[src/rtl/ne555_pkg.sv]
// Shared types and constants for the NE555 step sequencer: FSM states,
// timer mode codes and the layout of one 19-bit step table entry.
package ne555_pkg;

    typedef enum logic [2:0] {
        ST_IDLE   = 3'd0,
        ST_LOAD   = 3'd1,
        ST_ARM    = 3'd2,
        ST_RUN    = 3'd3,
        ST_FINISH = 3'd4
    } seq_state_t;

    localparam logic [1:0] MODE_MONO  = 2'b00;
    localparam logic [1:0] MODE_AST   = 2'b01;
    localparam logic [1:0] MODE_PWM   = 2'b10;
    localparam logic [1:0] MODE_BURST = 2'b11;

    localparam int ENTRY_W  = 19;
    localparam int DUR_LSB  = 0;
    localparam int DUR_W    = 8;
    localparam int DUTY_LSB = 8;
    localparam int DUTY_W   = 4;
    localparam int RATE_LSB = 12;
    localparam int RATE_W   = 4;
    localparam int MODE_LSB = 16;
    localparam int MODE_W   = 2;
    localparam int LAST_BIT = 18;

    typedef struct packed {
        logic              last;
        logic [MODE_W-1:0] mode;
        logic [RATE_W-1:0] rate;
        logic [DUTY_W-1:0] duty;
        logic [DUR_W-1:0]  dur;
    } seq_entry_t;

    // A programmed duration of zero still plays for one base tick.
    function automatic logic [DUR_W-1:0] dur_eff(input logic [DUR_W-1:0] dur);
        dur_eff = (dur == 8'd0) ? 8'd1 : dur;
    endfunction

endpackage

[src/rtl/ne555_seq_table.sv]
// Step table: DEPTH x 19-bit register file, one write port, one
// combinational read port; a same-cycle read of a written address sees old data.
module ne555_seq_table
    import ne555_pkg::*;
#(
    parameter int DEPTH = 8,
    parameter int AW    = $clog2(DEPTH)
) (
    input  logic          i_clk,
    input  logic          i_rst,
    input  logic          i_wr_en,
    input  logic [AW-1:0] i_wr_addr,
    input  seq_entry_t    i_wr_data,
    input  logic [AW-1:0] i_rd_addr,
    output seq_entry_t    o_rd_data
);

    seq_entry_t r_mem [DEPTH];

    // Storage with synchronous clear
    always_ff @(posedge i_clk) begin
        if (i_rst) begin
            for (int i = 0; i < DEPTH; i++) begin
                r_mem[i] <= '0;
            end
        end else if (i_wr_en) begin
            r_mem[i_wr_addr] <= i_wr_data;
        end
    end

    assign o_rd_data = r_mem[i_rd_addr];

endmodule

[src/rtl/ne555_seq_ctrl.sv]
// Step sequencer driving the control inputs of one NE555EX-style timer core:
// plays table entries in order, optionally looping, with tmr_done feedback on mono steps.
module ne555_seq_ctrl
    import ne555_pkg::*;
#(
    parameter int DEPTH    = 8,
    parameter int TICK_DIV = 256,
    parameter int AW       = $clog2(DEPTH)
) (
    input  logic               i_clk,
    input  logic               i_rst,
    input  logic               i_wr_en,
    input  logic [AW-1:0]      i_wr_addr,
    input  logic [ENTRY_W-1:0] i_wr_data,
    input  logic               i_start,
    input  logic               i_abort,
    input  logic               i_loop_en,
    input  logic               i_clear_err,
    input  logic               i_tmr_done,
    output logic               o_tmr_en,
    output logic [1:0]         o_tmr_mode,
    output logic [3:0]         o_tmr_rate,
    output logic [3:0]         o_tmr_duty,
    output logic               o_tmr_fire,
    output logic               o_tmr_sync,
    output logic               o_busy,
    output logic               o_seq_done,
    output logic [AW-1:0]      o_step_idx,
    output logic               o_timeout_err
);

    localparam int            PW       = $clog2(TICK_DIV);
    localparam logic [PW-1:0] PRE_LAST = PW'(TICK_DIV - 1);
    localparam logic [AW-1:0] PTR_LAST = AW'(DEPTH - 1);

    seq_state_t       r_state;
    seq_state_t       w_next_state;
    logic [AW-1:0]    r_ptr;
    logic [1:0]       r_mode;
    logic [3:0]       r_rate;
    logic [3:0]       r_duty;
    logic [7:0]       r_dur;
    logic             r_last;
    logic [PW-1:0]    r_pre;
    logic [7:0]       r_dur_cnt;
    logic             r_done_prev;
    logic             r_timeout_err;

    seq_entry_t       w_wr_entry;
    seq_entry_t       w_rd_entry;
    logic             w_in_run;
    logic             w_tick;
    logic             w_dur_hit;
    logic             w_done_rise;
    logic             w_is_mono;
    logic             w_step_end;
    logic             w_timeout;
    logic             w_final;
    logic             w_busy;
    logic             w_en;
    logic             w_sync;
    logic             w_fire;
    logic             w_seq_done;

    assign w_wr_entry = i_wr_data;

    ne555_seq_table #(
        .DEPTH (DEPTH),
        .AW    (AW)
    ) u_table (
        .i_clk     (i_clk),
        .i_rst     (i_rst),
        .i_wr_en   (i_wr_en),
        .i_wr_addr (i_wr_addr),
        .i_wr_data (w_wr_entry),
        .i_rd_addr (r_ptr),
        .o_rd_data (w_rd_entry)
    );

    // abort masks every step-end event so it can never count as done or timeout
    assign w_in_run    = (r_state == ST_RUN) && !i_abort;
    assign w_tick      = (r_pre == PRE_LAST);
    assign w_dur_hit   = w_tick && (r_dur_cnt == (dur_eff(r_dur) - 8'd1));
    assign w_done_rise = i_tmr_done && !r_done_prev;
    assign w_is_mono   = (r_mode == MODE_MONO);
    assign w_step_end  = w_in_run && (w_is_mono ? (w_done_rise || w_dur_hit) : w_dur_hit);
    assign w_timeout   = w_in_run && w_is_mono && w_dur_hit && !w_done_rise;
    assign w_final     = r_last || (r_ptr == PTR_LAST);

    // State register
    always_ff @(posedge i_clk) begin
        if (i_rst) begin
            r_state <= ST_IDLE;
        end else begin
            r_state <= w_next_state;
        end
    end

    // Next-state logic
    always_comb begin
        w_next_state = r_state;
        if (i_abort) begin
            w_next_state = ST_IDLE;
        end else begin
            case (r_state)
                ST_IDLE:   w_next_state = i_start ? ST_LOAD : ST_IDLE;
                ST_LOAD:   w_next_state = ST_ARM;
                ST_ARM:    w_next_state = ST_RUN;
                ST_RUN: begin
                    if (w_step_end) begin
                        w_next_state = (w_final && !i_loop_en) ? ST_FINISH : ST_LOAD;
                    end else begin
                        w_next_state = ST_RUN;
                    end
                end
                ST_FINISH: w_next_state = ST_IDLE;
                default:   w_next_state = ST_IDLE;
            endcase
        end
    end

    // Output decode
    always_comb begin
        w_busy     = 1'b0;
        w_en       = 1'b0;
        w_sync     = 1'b0;
        w_fire     = 1'b0;
        w_seq_done = 1'b0;
        case (r_state)
            ST_IDLE: begin
                w_busy = 1'b0;
            end
            ST_LOAD: begin
                w_busy = 1'b1;
            end
            ST_ARM: begin
                w_busy = 1'b1;
                w_en   = 1'b1;
                w_sync = 1'b1;
                w_fire = w_is_mono;
            end
            ST_RUN: begin
                w_busy = 1'b1;
                w_en   = 1'b1;
            end
            ST_FINISH: begin
                w_busy     = 1'b1;
                w_seq_done = 1'b1;
            end
            default: begin
                w_busy = 1'b0;
            end
        endcase
    end

    // Step pointer and active-step registers
    always_ff @(posedge i_clk) begin
        if (i_rst) begin
            r_ptr  <= {AW{1'b0}};
            r_mode <= 2'b00;
            r_rate <= 4'd0;
            r_duty <= 4'd0;
            r_dur  <= 8'd0;
            r_last <= 1'b0;
        end else begin
            if (i_abort) begin
                r_ptr <= {AW{1'b0}};
            end else if ((r_state == ST_IDLE) && i_start) begin
                r_ptr <= {AW{1'b0}};
            end else if (w_step_end) begin
                if (!w_final) begin
                    r_ptr <= r_ptr + {{(AW-1){1'b0}}, 1'b1};
                end else if (i_loop_en) begin
                    r_ptr <= {AW{1'b0}};
                end else begin
                    r_ptr <= r_ptr;
                end
            end else begin
                r_ptr <= r_ptr;
            end
            if (r_state == ST_LOAD) begin
                r_mode <= w_rd_entry.mode;
                r_rate <= w_rd_entry.rate;
                r_duty <= w_rd_entry.duty;
                r_dur  <= w_rd_entry.dur;
                r_last <= w_rd_entry.last;
            end
        end
    end

    // Prescaler, duration counter, done-edge history and sticky timeout flag
    always_ff @(posedge i_clk) begin
        if (i_rst) begin
            r_pre         <= {PW{1'b0}};
            r_dur_cnt     <= 8'd0;
            r_done_prev   <= 1'b0;
            r_timeout_err <= 1'b0;
        end else begin
            r_done_prev <= i_tmr_done;
            if (r_state == ST_LOAD) begin
                r_pre     <= {PW{1'b0}};
                r_dur_cnt <= 8'd0;
            end else if (r_state == ST_RUN) begin
                r_pre     <= w_tick ? {PW{1'b0}} : r_pre + {{(PW-1){1'b0}}, 1'b1};
                r_dur_cnt <= w_tick ? r_dur_cnt + 8'd1 : r_dur_cnt;
            end
            if (w_timeout) begin
                r_timeout_err <= 1'b1;
            end else if (i_clear_err) begin
                r_timeout_err <= 1'b0;
            end
        end
    end

    assign o_busy        = w_busy;
    assign o_tmr_en      = w_en;
    assign o_tmr_sync    = w_sync;
    assign o_tmr_fire    = w_fire;
    assign o_seq_done    = w_seq_done;
    assign o_tmr_mode    = r_mode;
    assign o_tmr_rate    = r_rate;
    assign o_tmr_duty    = r_duty;
    assign o_step_idx    = r_ptr;
    assign o_timeout_err = r_timeout_err;

endmodule

[config.mk]
export PLATFORM = asap7
export DESIGN_NAME = ne555_seq_ctrl
export DESIGN_NICKNAME = d
export VERILOG_FILES = /design/src/rtl/ne555_pkg.sv /design/src/rtl/ne555_seq_table.sv /design/src/rtl/ne555_seq_ctrl.sv
export SDC_FILE = /design/constraint.sdc
export NUM_CORES = 1
export LEC_CHECK = 0
export BUFFER_PORTS_ARGS = -buffer_cell BUFx4_ASAP7_75t_R
export CAP_MARGIN = 40
export CORE_MARGIN = 1
export CORE_UTILIZATION = 30
export CORNER = BC
export CTS_CLUSTER_SIZE = 20
export DETAILED_ROUTE_END_ITERATION = 16
export GPL_ROUTABILITY_DRIVEN = 0
export SKIP_LAST_GASP = 1
export SYNTH_ARGS = -nofsm -noshare
export SYNTH_HDL_FRONTEND = slang
export SYNTH_HIERARCHICAL = 1
export SYNTH_MINIMUM_KEEP_SIZE = 0
export SYNTH_SLANG_ARGS = --single-unit
[constraint.sdc]
# times in ps, capacitances in fF
create_clock -name i_clk -period 299 [get_ports i_clk]
set_input_delay 74.75 -clock i_clk [delete_from_list [all_inputs] [get_ports i_clk]]
set_output_delay 74.75 -clock i_clk [all_outputs]
set_load 1 [all_outputs]
==> results.json, run 1 <==
{
  "worst_slack_ps": 23.6,
  "crit_type": "flip-flop to output port",
  "ir_drop_v": 0.00531,
  "rsz0062_at_grt": "false",
  "overflow": 0,
  "place_ws_ps": 46.3,
  "io_buffers": 48,
  "syn-num-nets": 1088,
  "period_share_pct": 92.1,
  "ys_async_sr_fraction_pct": 0,
  "p_per_area_nw_per_um2": 15300,
  "holdWs_ps": 34.4,
  "end_kind": "output port",
  "die_y_um": 23.7,
  "clock-sinks": 195,
  "leakagePower_uw": 0.108,
  "dieArea_um2": 561,
  "postCtsSetupBuffers": 0,
  "regArea_um2": 56.9,
  "rows": 79,
  "skew_ps": 11.0,
  "viasPerCell": 7.35,
  "synthCells": 1058,
  "routedWlPerCell_um": 2.24,
  "slew_violations": 0,
  "clk_latency_ps": 66,
  "finalNetCount": 1099,
  "die_w_um": 23.7,
  "clk_pin_slew_ps": 12,
  "synthDistinctLibCells": 38,
  "fillers": 2063,
  "arrival_ps": 201,
  "vias": 9116,
  "tns_ps": 0,
  "slew_headroom_pct": 22.7,
  "crit_path_start_kind": "flip-flop",
  "worstPathRequired_ps": 224,
  "fmax_mhz": 3630,
  "htreeDepth": 4,
  "clk_path_buf_depth": 2,
  "instances_no_fill": 1240,
  "drc": 0,
  "post_cts_resized": 0,
  "status": "completed",
  "multiInputGateArea_um2": 71.5,
  "start_util_pct": 30.6,
  "setup_viol": 0,
  "fin_util_pct": 33.4,
  "drt_iter0_markers": 179,
  "drtPass1Iterations": 4,
  "io_pins": 49,
  "synth_flop_cell": "DFFHQNx1",
  "grt_pass1_wl_um": 4320,
  "syn_avg_cell_area_um2": 0.133,
  "area_growth_syn_to_layout_pct": 9.19,
  "place_hpwl_um": 1820,
  "ys_warn_count": 33,
  "routed_wl_um": 2770,
  "hold_buffers": 0,
  "dp.cells": 1208,
  "drive_above_1_share_pct": 37.1,
  "grt_use_total_pct": 6.04,
  "core_region_area_um2": 461,
  "ys_seq_area_share_pct": 40.3,
  "finalCriticalPeriod_ps": 275,
  "hold_violations": 0,
  "clock_tree.root_cell": "BUFx8",
  "worstHoldPathType": "input pin to flip-flop",
  "grt_pass1_vias": 8229,
  "syn_area_um2": 141,
  "cap_violations": 0,
  "tritoncts": "built",
  "ys_ff_latch": 195,
  "cts_buffers": 17,
  "tightest_slew_ps": 247,
  "antenna_left": 0,
  "grt_max_degree": 85,
  "insertedDiodeCount": 0,
  "path_max_fanout": 27
}
flip-flops by register name (all words and copies together), names as in the netlist:
name / count
u_table/r_mem: 152
r_dur: 8
r_dur_cnt: 8
r_pre: 8
o_tmr_duty: 4
o_tmr_rate: 4
o_step_idx: 3
r_state: 3
o_tmr_mode: 2
o_timeout_err: 1
r_done_prev: 1
r_last: 1
critical path, stage by stage (launching register included):
cell and delay (ps):
DFFHQNx1 49, INVx3 21, BUFx3 36, BUFx4 30
metal layers:
metal / global-route usage (%) / wire [um] / vias up
M5: 1.66 / 57 / 0
M2: 14.5 / 1220 / 5107
M3: 11.8 / 1340 / 258
M4: 1.47 / 148 / 54
M7: 0 / 0 / -
M1: - / - / 3697
M6: 0 / 0 / 0
power by group:
part	switching (uW)	internal (uW)	total (uW)	leakage, uW
Clock	424	648	1070	0.00718
Sequential	33.3	1040	1070	0.0320
Combinational	105	110	215	0.0690
cell usage after synthesis, types with 5 or more instances:
| cell | n | share of area, % |
|---|---|---|
| BUFx4f | 7 | 0.58 |
| INVx1 | 107 | 3.3 |
| AND4x1 | 5 | 0.36 |
| OA21x2 | 156 | 11 |
| OR2x2 | 7 | 0.43 |
| BUFx2 | 57 | 2.9 |
| BUFx3 | 8 | 0.50 |
| NOR2x1 | 5 | 0.31 |
| OR5x1 | 8 | 0.66 |
| XNOR2x2 | 10 | 1.1 |
| AND3x1 | 23 | 1.4 |
| OAI21x1 | 155 | 13 |
| OR4x1 | 30 | 2.2 |
| AND2x2 | 11 | 0.68 |
| DFFHQNx1 | 195 | 40 |
| OA211x2 | 99 | 8.2 |
| OR3x1 | 11 | 0.68 |
| BUFx6f | 11 | 1.1 |
| AO21x1 | 8 | 0.50 |
| NAND2x1 | 116 | 7.2 |
final cells by class:
class / count / share of cell area, %
inverter: 108 / 3.10
sequential: 195 / 36.9
tap: 158 / 2.99
timing repair buffer: 77 / 5.67
multi-input combinational: 670 / 46.5
clock inverter: 8 / 0.493
clock buffer: 24 / 4.31
path summary, 6_finish.rpt:
| path | startpoint | end | slack (ps) | cells past startpoint |
|---|---|---|---|---|
| worst min-delay path | i_tmr_done | r_done_prev | 34 | 2 |
| worst min register to register | r_pre[7] | r_pre[7] | 44 | 2 |
| worst max-delay path | o_step_idx[1] | o_step_idx[1] | 24 | 3 |
| worst max register to register | r_state[2] | r_dur_cnt[7] | 47 | 7 |
per-stage QoR:
step,instance area [um^2],power (uW)
after floorplan,141,1270
after global placement,146,1310
after detailed placement,147,1310
after CTS,154,2370
after global routing,154,2410
final,154,2360
kinds of logic (layout without fill, tap and decap cells):
kind of cell / count (synthesis) / in the layout / share of synthesized area, %
compound gates: 427 / 427 / 33.8
xor+xnor: 14 / 14 / 1.60
buf+inv: 193 / 217 / 8.90
flops: 195 / 195 / 40.3
simple gates: 229 / 229 / 15.4
cells in the final DEF, fill, tap and decap left out, drive strengths merged:
cell type / n
OA21: 156
OAI22: 1
AO22: 1
AO211: 1
NOR2: 5
AOI22: 1
AO221: 1
AOI21: 1
BUF: 101
OR5: 8
NAND2: 116
OR4: 30
INV: 116
OA211: 99
NOR3: 3
AND5: 4
AOI211: 2
AO32: 1
AO21: 8
OAI21: 155
OR2: 7
OR3: 11
XOR2: 3
DFFHQN: 195
AND3: 24
NAND3: 4
XNOR2: 11
AND2: 12
AND4: 5
Note: power is estimated with default switching activity, not from simulation.
==> run 2, diff against run 1 <==
--- a/config.mk
+++ b/config.mk
@@ -5,6 +5,7 @@
 export SDC_FILE = /design/constraint.sdc
 export NUM_CORES = 1
 export LEC_CHECK = 0
+export ABC_CLOCK_PERIOD_IN_PS = 299
 export BUFFER_PORTS_ARGS = -buffer_cell BUFx4_ASAP7_75t_R
 export CAP_MARGIN = 40
 export CORE_MARGIN = 1
@@ -13,6 +14,7 @@
 export CTS_CLUSTER_SIZE = 20
 export DETAILED_ROUTE_END_ITERATION = 16
 export GPL_ROUTABILITY_DRIVEN = 0
+export PLACE_DENSITY_LB_ADDON = 0.12
 export SKIP_LAST_GASP = 1
 export SYNTH_ARGS = -nofsm -noshare
 export SYNTH_HDL_FRONTEND = slang
==> run 2 against run 1 <==
Net effect: non-clock buffer count is 3 higher; first-iteration DRC count fell by 2.2%; clock power rose by 15%; die area stayed put; combinational power is essentially flat; register-to-register slack improved by 7 ps; via count rose by 1.0%; total power rose by 6.8%; clock-buffer cell count fell by 2; cell area increased by 1.3%; clock skew is 0.87 ps lower; global-route usage up 0.75 points; critical endpoint unchanged; largest power group is now the clock network; highest routed layer unchanged.
==> results.json, run 2 (synthesis results as in run 1) <==
{
  "rsz0062_at_grt": "false",
  "finalNetCount": 1102,
  "pwr-share-clk_pct": 49.0,
  "end_kind": "output port",
  "cp_num_cells": 3,
  "cap_violations": 0,
  "grt_pass1_vias": 8040,
  "crit_type": "flip-flop to output port",
  "wl_m4_um": 171,
  "finalCriticalPeriod_ps": 273,
  "max_stage_delay_ps": 47,
  "rrSetupSlack_ps": 54,
  "p_sw_share_pct": 24.2,
  "critPathTopFamily": "buffers and inverters",
  "start_util_pct": 30.6,
  "overflow": 0,
  "vias": 9210,
  "hold_violations": 0,
  "wl_m3_um": 1410,
  "crit_buf_inv": 3,
  "die_w_um": 23.7,
  "drtPass1Iterations": 4,
  "reg2reg_depth": 6,
  "power_frac_seq_pct": 42.4,
  "worstPathCellList": "INVx3 > BUFx6f > BUFx4",
  "p_int_uw": 1910,
  "insertedDiodeCount": 0,
  "slew_headroom_pct": 25.4,
  "rows": 79,
  "grt_use_total_pct": 6.80,
  "clk_path_buf_depth": 2,
  "slew_violations": 0,
  "holdWs_ps": 31.5,
  "tritoncts": "built",
  "cts_buffers": 17,
  "hold_buffers": 0,
  "grt_max_degree": 81,
  "critPathSlowestCell": "DFFHQNx1",
  "arrival_ps": 198,
  "endpoint": "o_step_idx[1]",
  "final_common_cell": "DFFHQNx1",
  "worstHoldPathType": "input pin to flip-flop",
  "path_max_fanout": 27,
  "io_pins": 49,
  "status": "completed",
  "htreeDepth": 4,
  "largest_reg_flops": 152,
  "grt_pass1_wl_um": 4630,
  "ir_drop_v": 0.00702,
  "tns_ps": 0,
  "place_hpwl_um": 2030,
  "core_region_area_um2": 461,
  "clk_latency_ps": 65,
  "wl_m2_um": 1460,
  "clk_pin_slew_ps": 11,
  "die_y_um": 23.7,
  "skew_ps": 10.2,
  "r2r_end": "r_dur_cnt[7]",
  "crit_path_start_kind": "flip-flop",
  "routedWlPerCell_um": 2.50,
  "tightest_slew_ps": 239,
  "viasPerCell": 7.41,
  "startpoint": "o_step_idx[1]",
  "clock-sinks": 195,
  "routed_wl_um": 3110,
  "fmax_mhz": 3660,
  "top_register": "u_table/r_mem",
  "clock_tree.root_cell": "BUFx8",
  "mostFrequentLayoutCells": "195 x DFFHQNx1, 156 x OA21x2, 155 x OAI21x1, 116 x NAND2x1, 106 x INVx1",
  "io_buffers": 48,
  "p_per_area_nw_per_um2": 16100,
  "post_cts_resized": 0,
  "r2r_start": "r_state[0]",
  "worstPathRequired_ps": 224,
  "antenna_left": 0,
  "period_share_pct": 91.3,
  "drc": 0,
  "pwr-share-comb_pct": 8.5,
  "drive_above_1_share_pct": 37.2,
  "leakagePower_uw": 0.110,
  "power_switching_uw": 610,
  "drt_iter0_markers": 175,
  "power_uw": 2520,
  "area_growth_syn_to_layout_pct": 10.7,
  "dieArea_um2": 561,
  "postCtsSetupBuffers": 0,
  "setup_viol": 0
}
==> run 2: cell types whose count changed in the layout (fill, tap and decap cells not counted), sizes merged <==
| cell | change |
|---|---|
| INV | -2 |
| BUF | +1 |
| CKINVDC | +4 |
==> run 2: worst register-to-register path, delay by kind of cell, from the launching register on <==
kind          cells  stage delay (ps)
simple gates      5              171
flops             1               49
xor+xnor          1               16
==> run 2: metal layers <==
layer / up-vias / track usage [%] / part of all wire, %
M7: - / 0 / 0
M3: 253 / 12.5 / 45
M4: 46 / 2.32 / 5.5
M2: 5208 / 16.7 / 47
M5: 0 / 1.91 / 2.1
M6: 0 / 0 / 0
M1: 3703 / - / -
==> run 2: final cells by class <==
type,count,area [um^2]
clock buffer,22,7.49
fill,2151,305
sequential,195,56.9
inverter,108,4.77
tap,158,4.61
timing repair buffer,80,8.75
clock inverter,10,1.94
multi-input combinational,670,71.5
==> run 2: how the worst min path moves through the flow <==
stage | cells past startpoint | slack, ps | end | from
3_5_place_dp | 2 | 44 | r_pre[7] | r_pre[7]
5_1_grt | 2 | 27 | r_done_prev | i_tmr_done
6_report | 2 | 31 | r_done_prev | i_tmr_done
2_1_floorplan | 2 | 43 | r_pre[7] | r_pre[7]
3_3_place_gp | 2 | 44 | r_pre[7] | r_pre[7]
4_1_cts | 2 | 26 | r_done_prev | i_tmr_done
==> run 2: power by group through the flow <==
stage | registers [uW] | logic [uW] | clock network [uW]
final | 1070 | 215 | 1230
after global routing | 1070 | 226 | 1280
after CTS | 1070 | 217 | 1250
after detailed placement | 1100 | 216 | 0
after global placement | 1100 | 216 | 0
after floorplan | 1090 | 173 | 0
==> run 2: stage by stage <==
step / cells / cell area (um^2) / worst slack [ps] / utilization [%]
2_1_floorplan: 1058 / 141 / 63.6 / -
3_3_place_gp: 1211 / 147 / 48.1 / 31.8
3_5_place_dp: 1211 / 147 / 48.7 / 31.8
4_1_cts: 1243 / 156 / 17.3 / 33.9
5_1_grt: 1243 / 156 / 16.8 / 33.9
6_report: 1243 / 156 / 26.0 / 33.9
==> run 3, diff against run 2 <==
--- a/config.mk
+++ b/config.mk
@@ -11,6 +11,7 @@
 export CORE_MARGIN = 1
 export CORE_UTILIZATION = 30
 export CORNER = BC
+export CTS_BUF_LIST = BUFx4_ASAP7_75t_R
 export CTS_CLUSTER_SIZE = 20
 export DETAILED_ROUTE_END_ITERATION = 16
 export GPL_ROUTABILITY_DRIVEN = 0
==> constraint.sdc (replaced) <==
# times in ps, capacitances in fF
create_clock -name i_clk -period 299 [get_ports i_clk]
set_input_delay 74.75 -clock i_clk [delete_from_list [all_inputs] [get_ports i_clk]]
set_output_delay 74.75 -clock i_clk [all_outputs]
set_load 5 [all_outputs]
==> run 3 against run 2 <==
Net effect: clock-buffer cell count is 5 lower; via count is 0.52% lower; clock skew is 4.8 ps lower; critical path type unchanged; critical endpoint unchanged.
==> results.json, run 3 (synthesis results as in run 1) <==
{
  "period_share_pct": 93.6,
  "skew_ps": 5.41,
  "mostFrequentLayoutCells": "195 x DFFHQNx1, 156 x OA21x2, 155 x OAI21x1, 116 x NAND2x1, 106 x INVx1",
  "viasPerCell": 7.37,
  "finalNetCount": 1102,
  "ir_drop_v": 0.00427,
  "finalCriticalPeriod_ps": 280,
  "tritoncts": "built",
  "slew_headroom_pct": 25.1,
  "post_cts_resized": 0,
  "clk_pin_slew_ps": 24,
  "cap_violations": 0,
  "grt_max_degree": 81,
  "end_kind": "output port",
  "drive_above_1_share_pct": 37.2,
  "p_per_area_nw_per_um2": 12400,
  "p_int_uw": 1310,
  "drc": 0,
  "cts_buffers": 17,
  "wl_m4_um": 173,
  "final_common_cell": "DFFHQNx1",
  "drt_iter0_markers": 183,
  "power_frac_seq_pct": 56.9,
  "place_ws_ps": 48.7,
  "fillers": 2157,
  "overflow": 0,
  "status": "completed",
  "power_switching_uw": 549,
  "largest_reg_flops": 152,
  "critPathTopFamily": "buffers and inverters",
  "dieArea_um2": 561,
  "worstPathRequired_ps": 224,
  "htreeDepth": 4,
  "hold_buffers": 0,
  "grt_pass1_vias": 8039,
  "wl_m2_um": 1460,
  "rsz0062_at_grt": "false",
  "grt_use_total_pct": 6.79,
  "die_w_um": 23.7,
  "io_pins": 49,
  "start_util_pct": 30.6,
  "grt_pass1_wl_um": 4630,
  "crit_type": "flip-flop to output port",
  "clock_tree.root_cell": "BUFx4",
  "reg2reg_depth": 7,
  "crit_path_start_kind": "flip-flop",
  "io_buffers": 48,
  "cp_num_cells": 3,
  "p_sw_share_pct": 29.5,
  "insertedDiodeCount": 0,
  "worstHoldPathType": "input pin to flip-flop",
  "worstHoldPathCells": 2,
  "rows": 79,
  "drtPass1Iterations": 4,
  "routed_wl_um": 3110,
  "wl_m3_um": 1410,
  "max_stage_delay_ps": 50,
  "routedWlPerCell_um": 2.50,
  "clk_latency_ps": 64,
  "clk_path_buf_depth": 2,
  "area_growth_syn_to_layout_pct": 6.88,
  "clock-sinks": 195,
  "place_hpwl_um": 2030,
  "path_max_fanout": 27,
  "setup_viol": 0,
  "critPathSlowestCell": "DFFHQNx1",
  "pwr-share-clk_pct": 31.3,
  "vias": 9162,
  "hold_violations": 0,
  "core_region_area_um2": 461,
  "arrival_ps": 205,
  "tightest_slew_ps": 240,
  "antenna_left": 0,
  "die_y_um": 23.7,
  "postCtsSetupBuffers": 0,
  "fmax_mhz": 3570,
  "pwr-share-comb_pct": 11.8,
  "worstPathCellList": "INVx3 > BUFx6f > BUFx4",
  "leakagePower_uw": 0.104,
  "slew_violations": 0,
  "top_register": "u_table/r_mem",
  "crit_buf_inv": 3,
  "tns_ps": 0,
  "worst_slack_ps": 19.1
}
run 3: changes by cell type in the layout (fill, tap and decap cells not counted), sizes merged:
cell / before / now
INV: 114 / 119
BUF: 102 / 97
run 3: final cells by class:
type	count	area [um^2]	share of cell area, %
clock buffers	17	1.74	1.15
clock inverters	15	2.38	1.58
inverters	108	4.77	3.16
multi-input cells	670	71.5	47.5
flip-flops and latches	195	56.9	37.7
well taps	158	4.61	3.06
repair buffers	80	8.75	5.81
run 3: worst paths after layout:
check,startpoint,to,slack [ps]
max reg2reg,r_dur[5],o_step_idx[1],55
max,o_step_idx[1],o_step_idx[1],19
min reg2reg,r_pre[7],r_pre[7],45
min,i_tmr_done,r_done_prev,30
run 3: metal layers:
metal	up-vias	share of wire, %	track usage, %
M4	42	5.6	2.21
M3	242	45	12.4
M6	0	0	0
M7	-	0	0
M1	3703	-	-
M2	5175	47	16.8
M5	0	2.2	1.98
run 3: power groups by stage:
stage               combinational [uW]  clock (uW)  sequential, uW
detailed placement                 221           0            1100
global placement                   221           0            1100
CTS                                222         599            1060
finish                             220         582            1060
floorplan                          178           0            1090
global route                       231         628            1060
run 3: per-stage QoR:
step | total power, uW | cells | hold WS [ps] | instance area [um^2] | utilization, %
2_1_floorplan | 1270 | 1058 | 42.5 | 141 | -
6_report | 1860 | 1243 | 29.6 | 151 | 32.7
5_1_grt | 1920 | 1243 | 21.7 | 151 | 32.7
4_1_cts | 1880 | 1243 | 24.3 | 151 | 32.7
3_5_place_dp | 1320 | 1211 | 43.9 | 147 | 31.8
3_3_place_gp | 1320 | 1211 | 44.0 | 147 | 31.8
